[config.mk]
export PLATFORM = ihp-sg13g2
export DESIGN_NAME = instruction_fetch
export DESIGN_NICKNAME = d
export VERILOG_FILES = /design/src/rtl/instruction_fetch.sv
export SDC_FILE = /design/constraint.sdc
export NUM_CORES = 1
export LEC_CHECK = 0
export BUFFER_PORTS_ARGS = -buffer_cell sg13g2_buf_2
export CAP_MARGIN = 20
export CORE_ASPECT_RATIO = 1.25
export CORE_MARGIN = 24
export CORE_UTILIZATION = 50
export DETAILED_ROUTE_END_ITERATION = 8
export PLACE_DENSITY = 0.78
export REMOVE_ABC_BUFFERS = 1
export SYNTH_ARGS = -nofsm -noshare
export SYNTH_HDL_FRONTEND = slang
export SYNTH_SLANG_ARGS = --single-unit
export TNS_END_PERCENT = 10
[constraint.sdc]
create_clock -name clk -period 0.9 [get_ports clk]
set_input_delay 0.045 -clock clk [delete_from_list [all_inputs] [get_ports clk]]
set_output_delay 0.045 -clock clk [all_outputs]
set_load 0.05 [all_outputs]
[src/rtl/instruction_fetch.sv]
`default_nettype none
// ============================================================================
//  Module   : instruction_fetch
//  Purpose  : Instruction-fetch stage. Holds the PC, reads 16-bit words from
//             instruction memory, assembles one- or two-word instructions
//             (opcode word plus optional immediate word) and hands registered
//             opCode/Rs/Rd/immediate fields to decode. Supports downstream
//             stall and branch redirect from execute.
//  Revision : 1.0  initial release
// ============================================================================
module instruction_fetch #(
    parameter int              ADDR_W   = 16,
    parameter logic [ADDR_W-1:0] RESET_PC = '0
) (
    input  logic              clk,
    input  logic              rst,
    input  logic              stall,
    input  logic              branch_taken,
    input  logic [ADDR_W-1:0] branch_target,
    output logic [ADDR_W-1:0] imem_addr,
    input  logic [15:0]       imem_data,
    output logic [4:0]        id_opCode,
    output logic [2:0]        id_Rs,
    output logic [2:0]        id_Rd,
    output logic [15:0]       id_imm,
    output logic [ADDR_W-1:0] id_pc,
    output logic              id_valid
);

    // FETCH_OP: next word is an opcode word.
    // FETCH_IMM: opcode word is parked in r_hold_word, next word is its immediate.
    typedef enum logic [0:0] {
        FETCH_OP  = 1'b0,
        FETCH_IMM = 1'b1
    } state_t;

    state_t            r_state;
    logic [ADDR_W-1:0] r_pc;
    logic [15:0]       r_hold_word;
    logic [ADDR_W-1:0] r_hold_pc;
    logic [ADDR_W-1:0] w_pc_next;

    // Low five bits of an opcode word carry no information for decode.
    logic              w_unused;

    // Sequential PC advance wraps naturally at 2^ADDR_W.
    assign w_pc_next = r_pc + {{(ADDR_W-1){1'b0}}, 1'b1};
    assign imem_addr = r_pc;
    assign w_unused  = ^{imem_data[4:0], r_hold_word[4:0]};

    // Fetch state machine: PC, hold registers and registered IF/ID fields.
    always_ff @(posedge clk) begin
        if (rst) begin
            r_pc        <= RESET_PC;
            r_state     <= FETCH_OP;
            r_hold_word <= '0;
            r_hold_pc   <= '0;
            id_opCode   <= '0;
            id_Rs       <= '0;
            id_Rd       <= '0;
            id_imm      <= '0;
            id_pc       <= '0;
            id_valid    <= 1'b0;
        end else if (branch_taken) begin
            // Redirect wins over stall; any half-assembled instruction is dropped
            // and decode sees a single bubble.
            r_pc      <= branch_target;
            r_state   <= FETCH_OP;
            id_opCode <= '0;
            id_Rs     <= '0;
            id_Rd     <= '0;
            id_imm    <= '0;
            id_pc     <= '0;
            id_valid  <= 1'b0;
        end else if (!stall) begin
            case (r_state)
                FETCH_OP: begin
                    r_pc <= w_pc_next;
                    if (imem_data[15]) begin
                        // Two-word instruction: park the opcode word, emit a bubble.
                        r_hold_word <= imem_data;
                        r_hold_pc   <= r_pc;
                        r_state     <= FETCH_IMM;
                        id_opCode   <= '0;
                        id_Rs       <= '0;
                        id_Rd       <= '0;
                        id_imm      <= '0;
                        id_pc       <= '0;
                        id_valid    <= 1'b0;
                    end else begin
                        id_opCode <= imem_data[15:11];
                        id_Rs     <= imem_data[10:8];
                        id_Rd     <= imem_data[7:5];
                        id_imm    <= '0;
                        id_pc     <= r_pc;
                        id_valid  <= 1'b1;
                    end
                end
                FETCH_IMM: begin
                    // Current word is the immediate of the parked opcode word.
                    r_pc      <= w_pc_next;
                    r_state   <= FETCH_OP;
                    id_opCode <= r_hold_word[15:11];
                    id_Rs     <= r_hold_word[10:8];
                    id_Rd     <= r_hold_word[7:5];
                    id_imm    <= imem_data;
                    id_pc     <= r_hold_pc;
                    id_valid  <= 1'b1;
                end
                default: begin
                    r_state <= FETCH_OP;
                end
            endcase
        end
    end

endmodule
`default_nettype wire

==> metrics.cfg, run 1 <==
[sta]
fanout_violations=1
rsz0062_at_grt=true
hold_viol_final=0
max_freq_ghz=0.8823
max_slew_margin=0.9081
fin_worst_skew_ns=0.004196
worstMarginPinSlew_ns=0.2305
finalSetupViolations=17
timing.final.crit_share=1.259
maxSlewViolCount=0
final.setup.worst_slack_ns=-0.2334
finalCriticalPeriod_ns=1.133

[critical_path]
cp_num_buf_inv=1
r2r_start=imem_addr[6]
crit_type=flop to flop
worst_setup_path_end_kind=flop
cp-startpoint=imem_addr[6]
startpoint_type=flop
cp_data_required_time_ns=1.11
reg2reg_depth=5
reg2reg_slack_ns=-0.23
timing.rr.end=imem_addr[9]
cp_slowest_cell=nand4_1
cpLargestDelayFamily=simple AND/OR/NAND/NOR gates
crit_path_max_incr_delay_ns=0.20
crit_chain=nand4_1, buf_1, nor4_2, xnor2_1, a21oi_2
cp_max_fo=3
crit_arrival_ns=1.34

[logic_synthesis]
synth-seq-cells=88
synth_cells=448
synth.avg_cell_area_um2=17.09
synth_warnings=1
synth_top_area_share=0.5631
synth_area_leaders=dfrbpq_1 (56%), nor2b_1 (6.0%), a221oi_1 (5.1%)
synth_commonest_cells=dfrbpq_1 (88), nor2b_1 (51), a21oi_1 (42)
yosysSeqAreaShare=0.5631
synth_cell_type_count=26
synthesis.area_mm2=0.007657
synth_most_common_cell=dfrbpq_1
ys.flop_type=dfrbpq_1
yosys.area.top_type=dfrbpq_1

[cells_and_area]
finalInstanceArea_mm2=0.01112
fillers=603
nNetsFinal=784
n_antenna_cell=0
fin_cells=754
seq_area_mm2=0.004318
final_util=0.7616
multi_input_area_mm2=0.003126
area_growth_pct=45.28
drive_above_1_share=0.2454

[global_route]
grt_pass1_wl_mm=27.74
grt_max_degree=17
antenna_found_initial=0
grt_pass1_vias=4206
groute.usage.overall=0.08202
grt_overflow=0

[outcome]
violations=fanout limit, setup timing
outcome=complete, but fails checks

[clocking]
htree_levels=4
clk_latency_ns=0.34
root_buffer=buf_4
clk_pin_slew_ns=0.04
numCtsBuffers=17
cts.sinks=88
cts.path.max_buffers=2
cts_tree=done

[worst_hold_path]
hold_start=rst
holdPathStages=3
hold_path_end=r_hold_pc[1]
hp-class=input pin to flop

[drt]
drt-initial-drc-count=310
first_pass_iters=4
num_vias=4280
drc=0
detail_route.wl_per_cell_um=24.32
wirelength_mm=18.34
ant_nets=0
viasPerCell=5.676

[place]
portBuffers=95
place_congestion=0.5271
pre_cts_ws_ns=-0.1826
dpl.hpwl_mm=13.43
dpl_cell_area_mm2=0.009658
placed_cells=687

[die]
die_y_um=186.4
die_w_um=158.7
std_cell_rows=35
tap_cells=0
dieArea_mm2=0.02957
io_pins=96
coreArea_mm2=0.01461
start_util=0.5242

[pwr]
power_mw=8.830
ir_drop_mv=12.11
p_leak_nw=303.8
p_per_area_mw_per_mm2=793.8

[flow_run]
max_cap_violations=0

-- stage by stage --
step	TNS, ns	hold WS [ns]
floorplan	-56.81	0.09772
global placement	-0.8779	0.2233
detailed placement	-2.970	0.2270
CTS	-1.209	0.005988
global route	-3.699	0.03064
finish	-1.747	0.04491
-- flip-flops by register name, indices dropped and copies added, names as in the netlist --
signal and cells:
r_hold_pc 16, imem_addr 16, id_valid 1, id_imm 16
id_Rs 3, r_state 1, id_opCode 5, id_Rd 3
r_hold_word 11, id_pc 16
-- routing by layer --
metal / vias up / GRT usage / routed length, µm
Metal1: 2159 / - / -
Metal2: 1967 / 0.2207 / 10030
Metal3: 150 / 0.1204 / 7506
Metal4: 4 / 0 / 790
Metal5: - / 0 / 11
-- report_power, final --
part           switching (mW)  total (mW)  internal (mW)
Sequential             0.0469        5.48           5.43
Combinational           0.553       0.988          0.434
Clock                   0.995        2.36           1.37
Total                    1.60        8.83           7.23
-- cell families after synthesis --
| logic type | after synthesis | share of synthesized area |
|---|---|---|
| simple gates | 203 | 0.2332 |
| buf+inv | 49 | 0.04550 |
| other cells | 1 | 0.0009479 |
| compound gates | 98 | 0.1402 |
| xor+xnor | 9 | 0.01706 |
| flops | 88 | 0.5631 |
-- worst reg2reg max path, delay by kind of cell (launching register included) --
family                 cells  stage delay, ns
AO/OA/AOI/OAI              1            0.10
XOR/XNOR                   1            0.18
buffers and inverters      1            0.17
flip-flops                 1            0.19
AND/OR/NAND/NOR            2            0.37
-- layout by cell type (no fill, tap or decap) --
| master | n |
|---|---|
| o21ai_1 | 10 |
| dfrbpq_2 | 4 |
| xnor2_1 | 9 |
| nand3b_1 | 1 |
| nand3_1 | 3 |
| nand2b_1 | 26 |
| a22oi_1 | 17 |
| nor2_1 | 33 |
| nor3_2 | 4 |
| and4_1 | 4 |
| nand4_1 | 4 |
| dlygate4sd3_1 | 33 |
| a21oi_2 | 7 |
| nor2b_1 | 49 |
| nor4_1 | 1 |
| dfrbpq_1 | 84 |
| a21oi_1 | 35 |
| nor4_2 | 7 |
| buf_4 | 14 |
| buf_8 | 32 |
| and2_1 | 1 |
| nand2_1 | 33 |
| inv_1 | 19 |
| nand2_2 | 1 |
| or2_1 | 3 |
| nor2b_2 | 2 |
| buf_1 | 56 |
| a221oi_1 | 27 |
| a21o_1 | 2 |
| nor3_1 | 31 |
| tiehi | 88 |
| buf_2 | 114 |
-- final cells by class --
class	count	share of cell area
inverters	11	0.005382
flip-flops and latches	88	0.3882
tie cells	88	0.05741
repair buffers	232	0.2288
clock inverters	8	0.003915
multi-input cells	310	0.2810
clock buffers	17	0.03523
-- timing repair --
| item | CTS | global route |
|---|---|---|
| endpoints found under the hold margin | 42 | 0 |
| pin swaps | 15 | 16 |
| setup buffers | 5 | 6 |
| gates resized for setup | 29 | 49 |
| hold buffers | 33 | 0 |
| cloned | 0 | 0 |
| setup endpoints to repair | 79 | 80 |
-- how the worst max path moves through the flow --
stage | endpoint | slack (ns) | depth (start not counted)
floorplan | r_hold_pc[0] | -1.14 | 3
global placement | imem_addr[11] | -0.09 | 5
detailed placement | imem_addr[6] | -0.18 | 5
CTS | imem_addr[15] | -0.12 | 5
global route | imem_addr[9] | -0.30 | 5
finish | imem_addr[9] | -0.23 | 5
No activity file was read; power rests on OpenSTA's default activity.
==> inputs of run 2 (changes only) <==
--- a/config.mk
+++ b/config.mk
@@ -12,7 +12,6 @@
 export CORE_UTILIZATION = 50
 export DETAILED_ROUTE_END_ITERATION = 8
 export PLACE_DENSITY = 0.78
-export REMOVE_ABC_BUFFERS = 1
 export SYNTH_ARGS = -nofsm -noshare
 export SYNTH_HDL_FRONTEND = slang
 export SYNTH_SLANG_ARGS = --single-unit
==> metrics.cfg, run 2 (synthesis gave the netlist of run 1 again) <==
[die]
coreArea_mm2=0.01461  ; unchanged
dieArea_mm2=0.02957  ; unchanged
std_cell_rows=35  ; unchanged
die_w_um=158.7  ; unchanged
io_pins=96  ; unchanged
tap_cells=0  ; unchanged
die_y_um=186.4  ; unchanged
start_util=0.5242  ; unchanged

[sta]
fin_worst_skew_ns=0.004885  ; +0.0006882 ns
finalCriticalPeriod_ns=1.014  ; -0.1192 ns
final.setup.worst_slack_ns=-0.1142  ; +0.1192 ns
hold_viol_final=0  ; unchanged
max_freq_ghz=0.9860  ; +12%
fanout_violations=1  ; unchanged
timing.final.crit_share=1.127  ; -0.1325
maxSlewViolCount=0  ; unchanged
worstMarginPinSlew_ns=0.2198  ; -0.01067 ns
max_slew_margin=0.9123  ; +0.004255
finalSetupViolations=11  ; -6
rsz0062_at_grt=true

[pwr]
p_per_area_mw_per_mm2=796.0  ; +0.28%
p_leak_nw=295.7  ; -2.6%
ir_drop_mv=13.89  ; +15%

[cells_and_area]
nNetsFinal=781  ; -0.38%
mostFrequentLayoutCells=buf_2 (116), tiehi (88), dfrbpq_1 (78), buf_1 (54), nor2b_1 (49)
n_antenna_cell=0  ; unchanged
multi_input_area_mm2=0.003144  ; +0.58%
area_growth_pct=46.63
drive_above_1_share=0.2632  ; +0.01787
fillers=600  ; -0.50%
fin_cells=756  ; +0.27%
layout_commonest_cell=buf_2
seq_area_mm2=0.004329  ; +0.25%

[clocking]
cts.sinks=88  ; unchanged
numCtsBuffers=17  ; unchanged
clk_latency_ns=0.34  ; about the same
clk_pin_slew_ns=0.04  ; about the same
cts.path.max_buffers=2  ; unchanged
cts_tree=done
root_buffer=buf_4
htree_levels=4  ; unchanged

[critical_path]
cp_slowest_cell=dfrbpq_2
crit_chain=nand4_1, nor3_2, buf_2, buf_2, xnor2_1, a21oi_1
crit_path_max_incr_delay_ns=0.19  ; about the same
cpMostUsedCell=buf_2
worst_setup_path_end_kind=flop
cp_data_required_time_ns=1.12  ; about the same
crit_type=flop to flop
crit_arrival_ns=1.23  ; -0.11 ns
startpoint_type=flop
cp_max_fo=3  ; unchanged

[place]
placed_cells=689  ; +0.29%
dpl.hpwl_mm=13.66  ; +1.7%
portBuffers=95  ; unchanged
pre_cts_ws_ns=-0.1267  ; +0.05591 ns
place_congestion=0.5204  ; -1.3%

[global_route]
grt_max_degree=17  ; unchanged
groute.usage.overall=0.08402  ; +0.001997
grt_pass1_vias=4186  ; -0.48%
antenna_found_initial=0  ; unchanged
grt_pass1_wl_mm=28.44  ; +2.5%
grt_overflow=0  ; unchanged

[flow_run]
max_cap_violations=0  ; unchanged

[drt]
ant_nets=0  ; unchanged
drc=0  ; unchanged
detail_route.wl_per_cell_um=24.52  ; +0.81%
wirelength_mm=18.54  ; +1.1%
viasPerCell=5.517  ; -2.8%
num_vias=4171  ; -2.5%
drt-initial-drc-count=256  ; -17%
first_pass_iters=4  ; unchanged

[outcome]
violations=fanout limit, setup timing
outcome=complete, but fails checks

[worst_hold_path]
hp-class=input pin to flop

## run 2: cell count changes in the layout (fill, tap and decap cells not counted)
cell      delta
buf_8        +1
nand2_1      -1
inv_2        +1
dfrbpq_1     -6
inv_1        -1
nand2_2      +1
buf_16       +1
buf_1        -2
dfrbpq_2     +6
nor3_1       -2
nor3_2       +2
buf_2        +2
## run 2: worst paths after layout
check | start | endpoint | slack [ns] | depth (start not counted)
setup reg to reg | imem_addr[6] | imem_addr[7] | -0.11 | 6
hold / removal | branch_taken | imem_addr[15] | 0.06 | 4
setup / recovery | imem_addr[6] | imem_addr[7] | -0.11 | 6
hold reg to reg | id_pc[13] | id_pc[13] | 0.31 | 2
## run 2: repair_timing
| item | 4_1_cts | 5_1_grt |
|---|---|---|
| gates resized for setup | 26 | 55 |
| pin swaps | 18 | 10 |
| hold endpoints to repair | 42 | 0 |
| hold buffers | 33 | 0 |
| endpoints found under the setup margin | 55 | 93 |
| setup buffers | 2 | 2 |
## run 2: cell type report
cell class,instances,area share
Inverter,11,0.005495
Timing Repair Buffer,229,0.2300
Sequential cell,88,0.3856
Clock inverter,8,0.003878
Multi-Input combinational cell,310,0.2801
Clock buffer,22,0.03814
Tie cell,88,0.05688
## run 2: layer usage
metal	wire length (µm)	global-route usage
Metal5	0	0
Metal3	7111	0.1176
Metal4	707	0.001239
Metal2	10720	0.2325
## run 2: metrics by stage
step	hold WS, ns	instance area, µm²	util	total power, mW	setup TNS, ns
2_1_floorplan	0.1508	8305	-	6.022	-1.332
3_3_place_gp	0.2148	9709	0.6647	6.322	-1.036
3_5_place_dp	0.2268	9709	0.6647	6.346	-1.867
4_1_cts	0.02969	10900	0.7462	8.888	-0.6943
5_1_grt	0.05680	11230	0.7687	9.207	-3.019
6_report	0.06395	11230	0.7687	8.937	-0.9408
## run 2: critical path: cells and delay by family, from the launching register on
| family | cells | cell delay (ns) |
|---|---|---|
| simple gates | 2 | 0.35 |
| buf+inv | 2 | 0.21 |
| flops | 1 | 0.19 |
| xor+xnor | 1 | 0.08 |
| compound gates | 1 | 0.06 |
## run 2: where the power goes
part	switching, mW	total (mW)	internal [mW]
combinational	0.562	1.00	0.438
sequential	0.0476	5.49	5.44
clock	1.02	2.45	1.43
total	1.63	8.94	7.31
==> inputs of run 3 (changes only) <==
--- a/config.mk
+++ b/config.mk
@@ -9,9 +9,9 @@
 export CAP_MARGIN = 20
 export CORE_ASPECT_RATIO = 1.25
 export CORE_MARGIN = 24
-export CORE_UTILIZATION = 50
+export CORE_UTILIZATION = 55
 export DETAILED_ROUTE_END_ITERATION = 8
-export PLACE_DENSITY = 0.78
+export PLACE_DENSITY = 0.82
 export SYNTH_ARGS = -nofsm -noshare
 export SYNTH_HDL_FRONTEND = slang
 export SYNTH_SLANG_ARGS = --single-unit
==> constraint.sdc (replaced) <==
create_clock -name clk -period 1.31 [get_ports clk]
set_input_delay 0.1965 -clock clk [delete_from_list [all_inputs] [get_ports clk]]
set_output_delay 0.1965 -clock clk [all_outputs]
set_load 0.05 [all_outputs]
==> metrics.cfg, run 3 (synthesis gave the netlist of run 1 again) <==
[sta]
setup_tns_ns=0  ; +0.9408 ns
worstMarginPinSlew_ns=0.2224  ; +0.002549 ns
maxSlewViolCount=0  ; unchanged
fin_worst_skew_ns=0.003194  ; -0.001691 ns
hold_viol_final=0  ; unchanged
max_freq_ghz=0.8432  ; -14%
rsz0062_at_grt=false
max_slew_margin=0.9113  ; -0.001017
finalCriticalPeriod_ns=1.186  ; +0.1717 ns
fanout_violations=1  ; unchanged
finalSetupViolations=0  ; -11
timing.final.crit_share=0.9053  ; -0.2216

[critical_path]
cp_max_fo=8  ; +5
reg2reg_slack_ns=0.12  ; +0.24 ns
cp_data_required_time_ns=1.50  ; +0.38 ns
r2r_start=imem_addr[1]
reg2reg_depth=5  ; -1
startpoint_type=flop
worst_setup_path_end_kind=flop
cp_num_buf_inv=1  ; -1
crit_type=flop to flop
cpLargestDelayFamily=simple AND/OR/NAND/NOR gates
cp_slowest_cell=dfrbpq_1
worst-path-stages=5  ; -1
crit_arrival_ns=1.37  ; +0.14 ns
crit_chain=nand3b_1, nor3_2, buf_1, a21oi_1, nor4_1
crit_path_max_incr_delay_ns=0.26  ; +0.07 ns
timing.rr.end=imem_addr[13]

[place]
portBuffers=95  ; unchanged
dpl.hpwl_mm=13.76  ; +0.71%
dpl_cell_area_mm2=0.009373  ; -3.5%
place_congestion=0.5318  ; +2.2%

[die]
start_util=0.5667  ; +0.04252
dieArea_mm2=0.02762  ; -6.6%
die_y_um=179.9  ; -3.5%
io_pins=96  ; unchanged
tap_cells=0  ; unchanged
std_cell_rows=34  ; -2.9%
die_w_um=153.5  ; -3.2%
coreArea_mm2=0.01351  ; -7.5%

[clocking]
htree_levels=4  ; unchanged
numCtsBuffers=17  ; unchanged
cts_tree=done
cts.sinks=88  ; unchanged
cts.path.max_buffers=2  ; unchanged
cts_hold_buf=0  ; -100%
clk_latency_ns=0.33  ; about the same
cts_setup_buffers=0  ; -2
clk_pin_slew_ns=0.04  ; about the same
cts_resized=0  ; -100%
root_buffer=buf_4

[cells_and_area]
n_antenna_cell=0  ; unchanged
layout_commonest_cell=buf_2
nNetsFinal=714  ; -8.6%
fillers=665  ; +11%
mostFrequentLayoutCells=buf_2 (100), dfrbpq_1 (88), tiehi (88), buf_1 (61), nor2b_1 (51)
drive_above_1_share=0.1754  ; -0.08779
finalInstanceArea_mm2=0.009809  ; -13%
area_growth_pct=28.10

[outcome]
violations=fanout limit
outcome=complete, but fails checks

[global_route]
grt_pass1_wl_mm=26.51  ; -6.8%
grt_pass1_vias=3878  ; -7.4%
groute.usage.overall=0.08589  ; +0.001873
antenna_found_initial=0  ; unchanged
grt_overflow=0  ; unchanged
grt_max_degree=17  ; unchanged

[drt]
ant_nets=0  ; unchanged
drc=0  ; unchanged
drt-initial-drc-count=234  ; -8.6%
first_pass_iters=4  ; unchanged
num_vias=3931  ; -5.8%
viasPerCell=5.747  ; +4.2%
detail_route.wl_per_cell_um=24.88  ; +1.5%
wirelength_mm=17.02  ; -8.2%

[pwr]
p_comb_frac=0.087  ; -0.025
p_seq_frac=0.640  ; +0.026
power_mw=5.904  ; -34%
switching_power_mw=1.058  ; -35%
switching_share=0.1791  ; -0.003410
ir_drop_mv=5.082  ; -63%
p_int_mw=4.846  ; -34%
p_per_area_mw_per_mm2=601.9  ; -24%
clkPwrFrac=0.274  ; about the same
p_leak_nw=274.5  ; -7.2%

[worst_hold_path]
hp-class=input pin to flop
hold_path_end=imem_addr[2]
hold_start=branch_target[2]
holdPathStages=3  ; -1

[flow_run]
max_cap_violations=0  ; unchanged

[run 3: cell count changes in the layout (fill, tap and decap cells not counted), sizes merged]
cell | before | now
buf | 218 | 179
dlygate4sd3 | 33 | 0
[run 3: area by class of cell]
cell class / instances / area, µm² / share of cell area
multi-input combinational: 310 / 2990 / 0.3048
sequential: 88 / 4311 / 0.4395
clock inverter: 8 / 43.55 / 0.004440
clock buffer: 17 / 391.9 / 0.03996
inverter: 11 / 59.88 / 0.006104
timing repair buffer: 162 / 1374 / 0.1400
tie: 88 / 638.7 / 0.06511
[run 3: power groups by stage]
| stage | Sequential, mW | Combinational, mW | Clock, mW |
|---|---|---|---|
| CTS | 3.78 | 0.506 | 1.64 |
| floorplan | 3.90 | 0.229 | 0 |
| global placement | 3.81 | 0.489 | 0 |
| detailed placement | 3.81 | 0.504 | 0 |
| global route | 3.78 | 0.558 | 1.75 |
| finish | 3.78 | 0.511 | 1.62 |
[run 3: how the worst max path moves through the flow]
stage / from / end
detailed placement: stall / id_Rs[1]
global route: imem_addr[1] / imem_addr[12]
finish: imem_addr[1] / imem_addr[13]
CTS: imem_addr[1] / imem_addr[10]
global placement: stall / id_opCode[0]
floorplan: imem_addr[4] / imem_addr[12]
[run 3: layer usage]
| layer | GRT usage | wire [µm] | vias to the layer above |
|---|---|---|---|
| Metal1 | - | - | 2016 |
| Metal3 | 0.1127 | 6425 | 111 |
| Metal4 | 0.002539 | 631 | 3 |
| Metal5 | 0 | 10 | - |
| Metal2 | 0.2468 | 9953 | 1801 |
[run 3: worst reg2reg max path, delay by kind of cell (launching register included)]
family	cells	stage delay, ns
AND/OR/NAND/NOR	3	0.49
AO/OA/AOI/OAI	1	0.10
buffers and inverters	1	0.19
flip-flops	1	0.26
[run 3: per-stage QoR]
stage          hold WS, ns  setup WS [ns]  instances    util
6_report           0.04802         0.1241        684  0.7260
5_1_grt            0.01803        0.04506        684  0.7260
4_1_cts            0.03514         0.1226        684  0.7260
3_5_place_dp        0.2931        0.09740        659  0.6938
3_3_place_gp        0.2902         0.1552        659  0.6938
2_1_floorplan       0.2798         0.1290        535       -
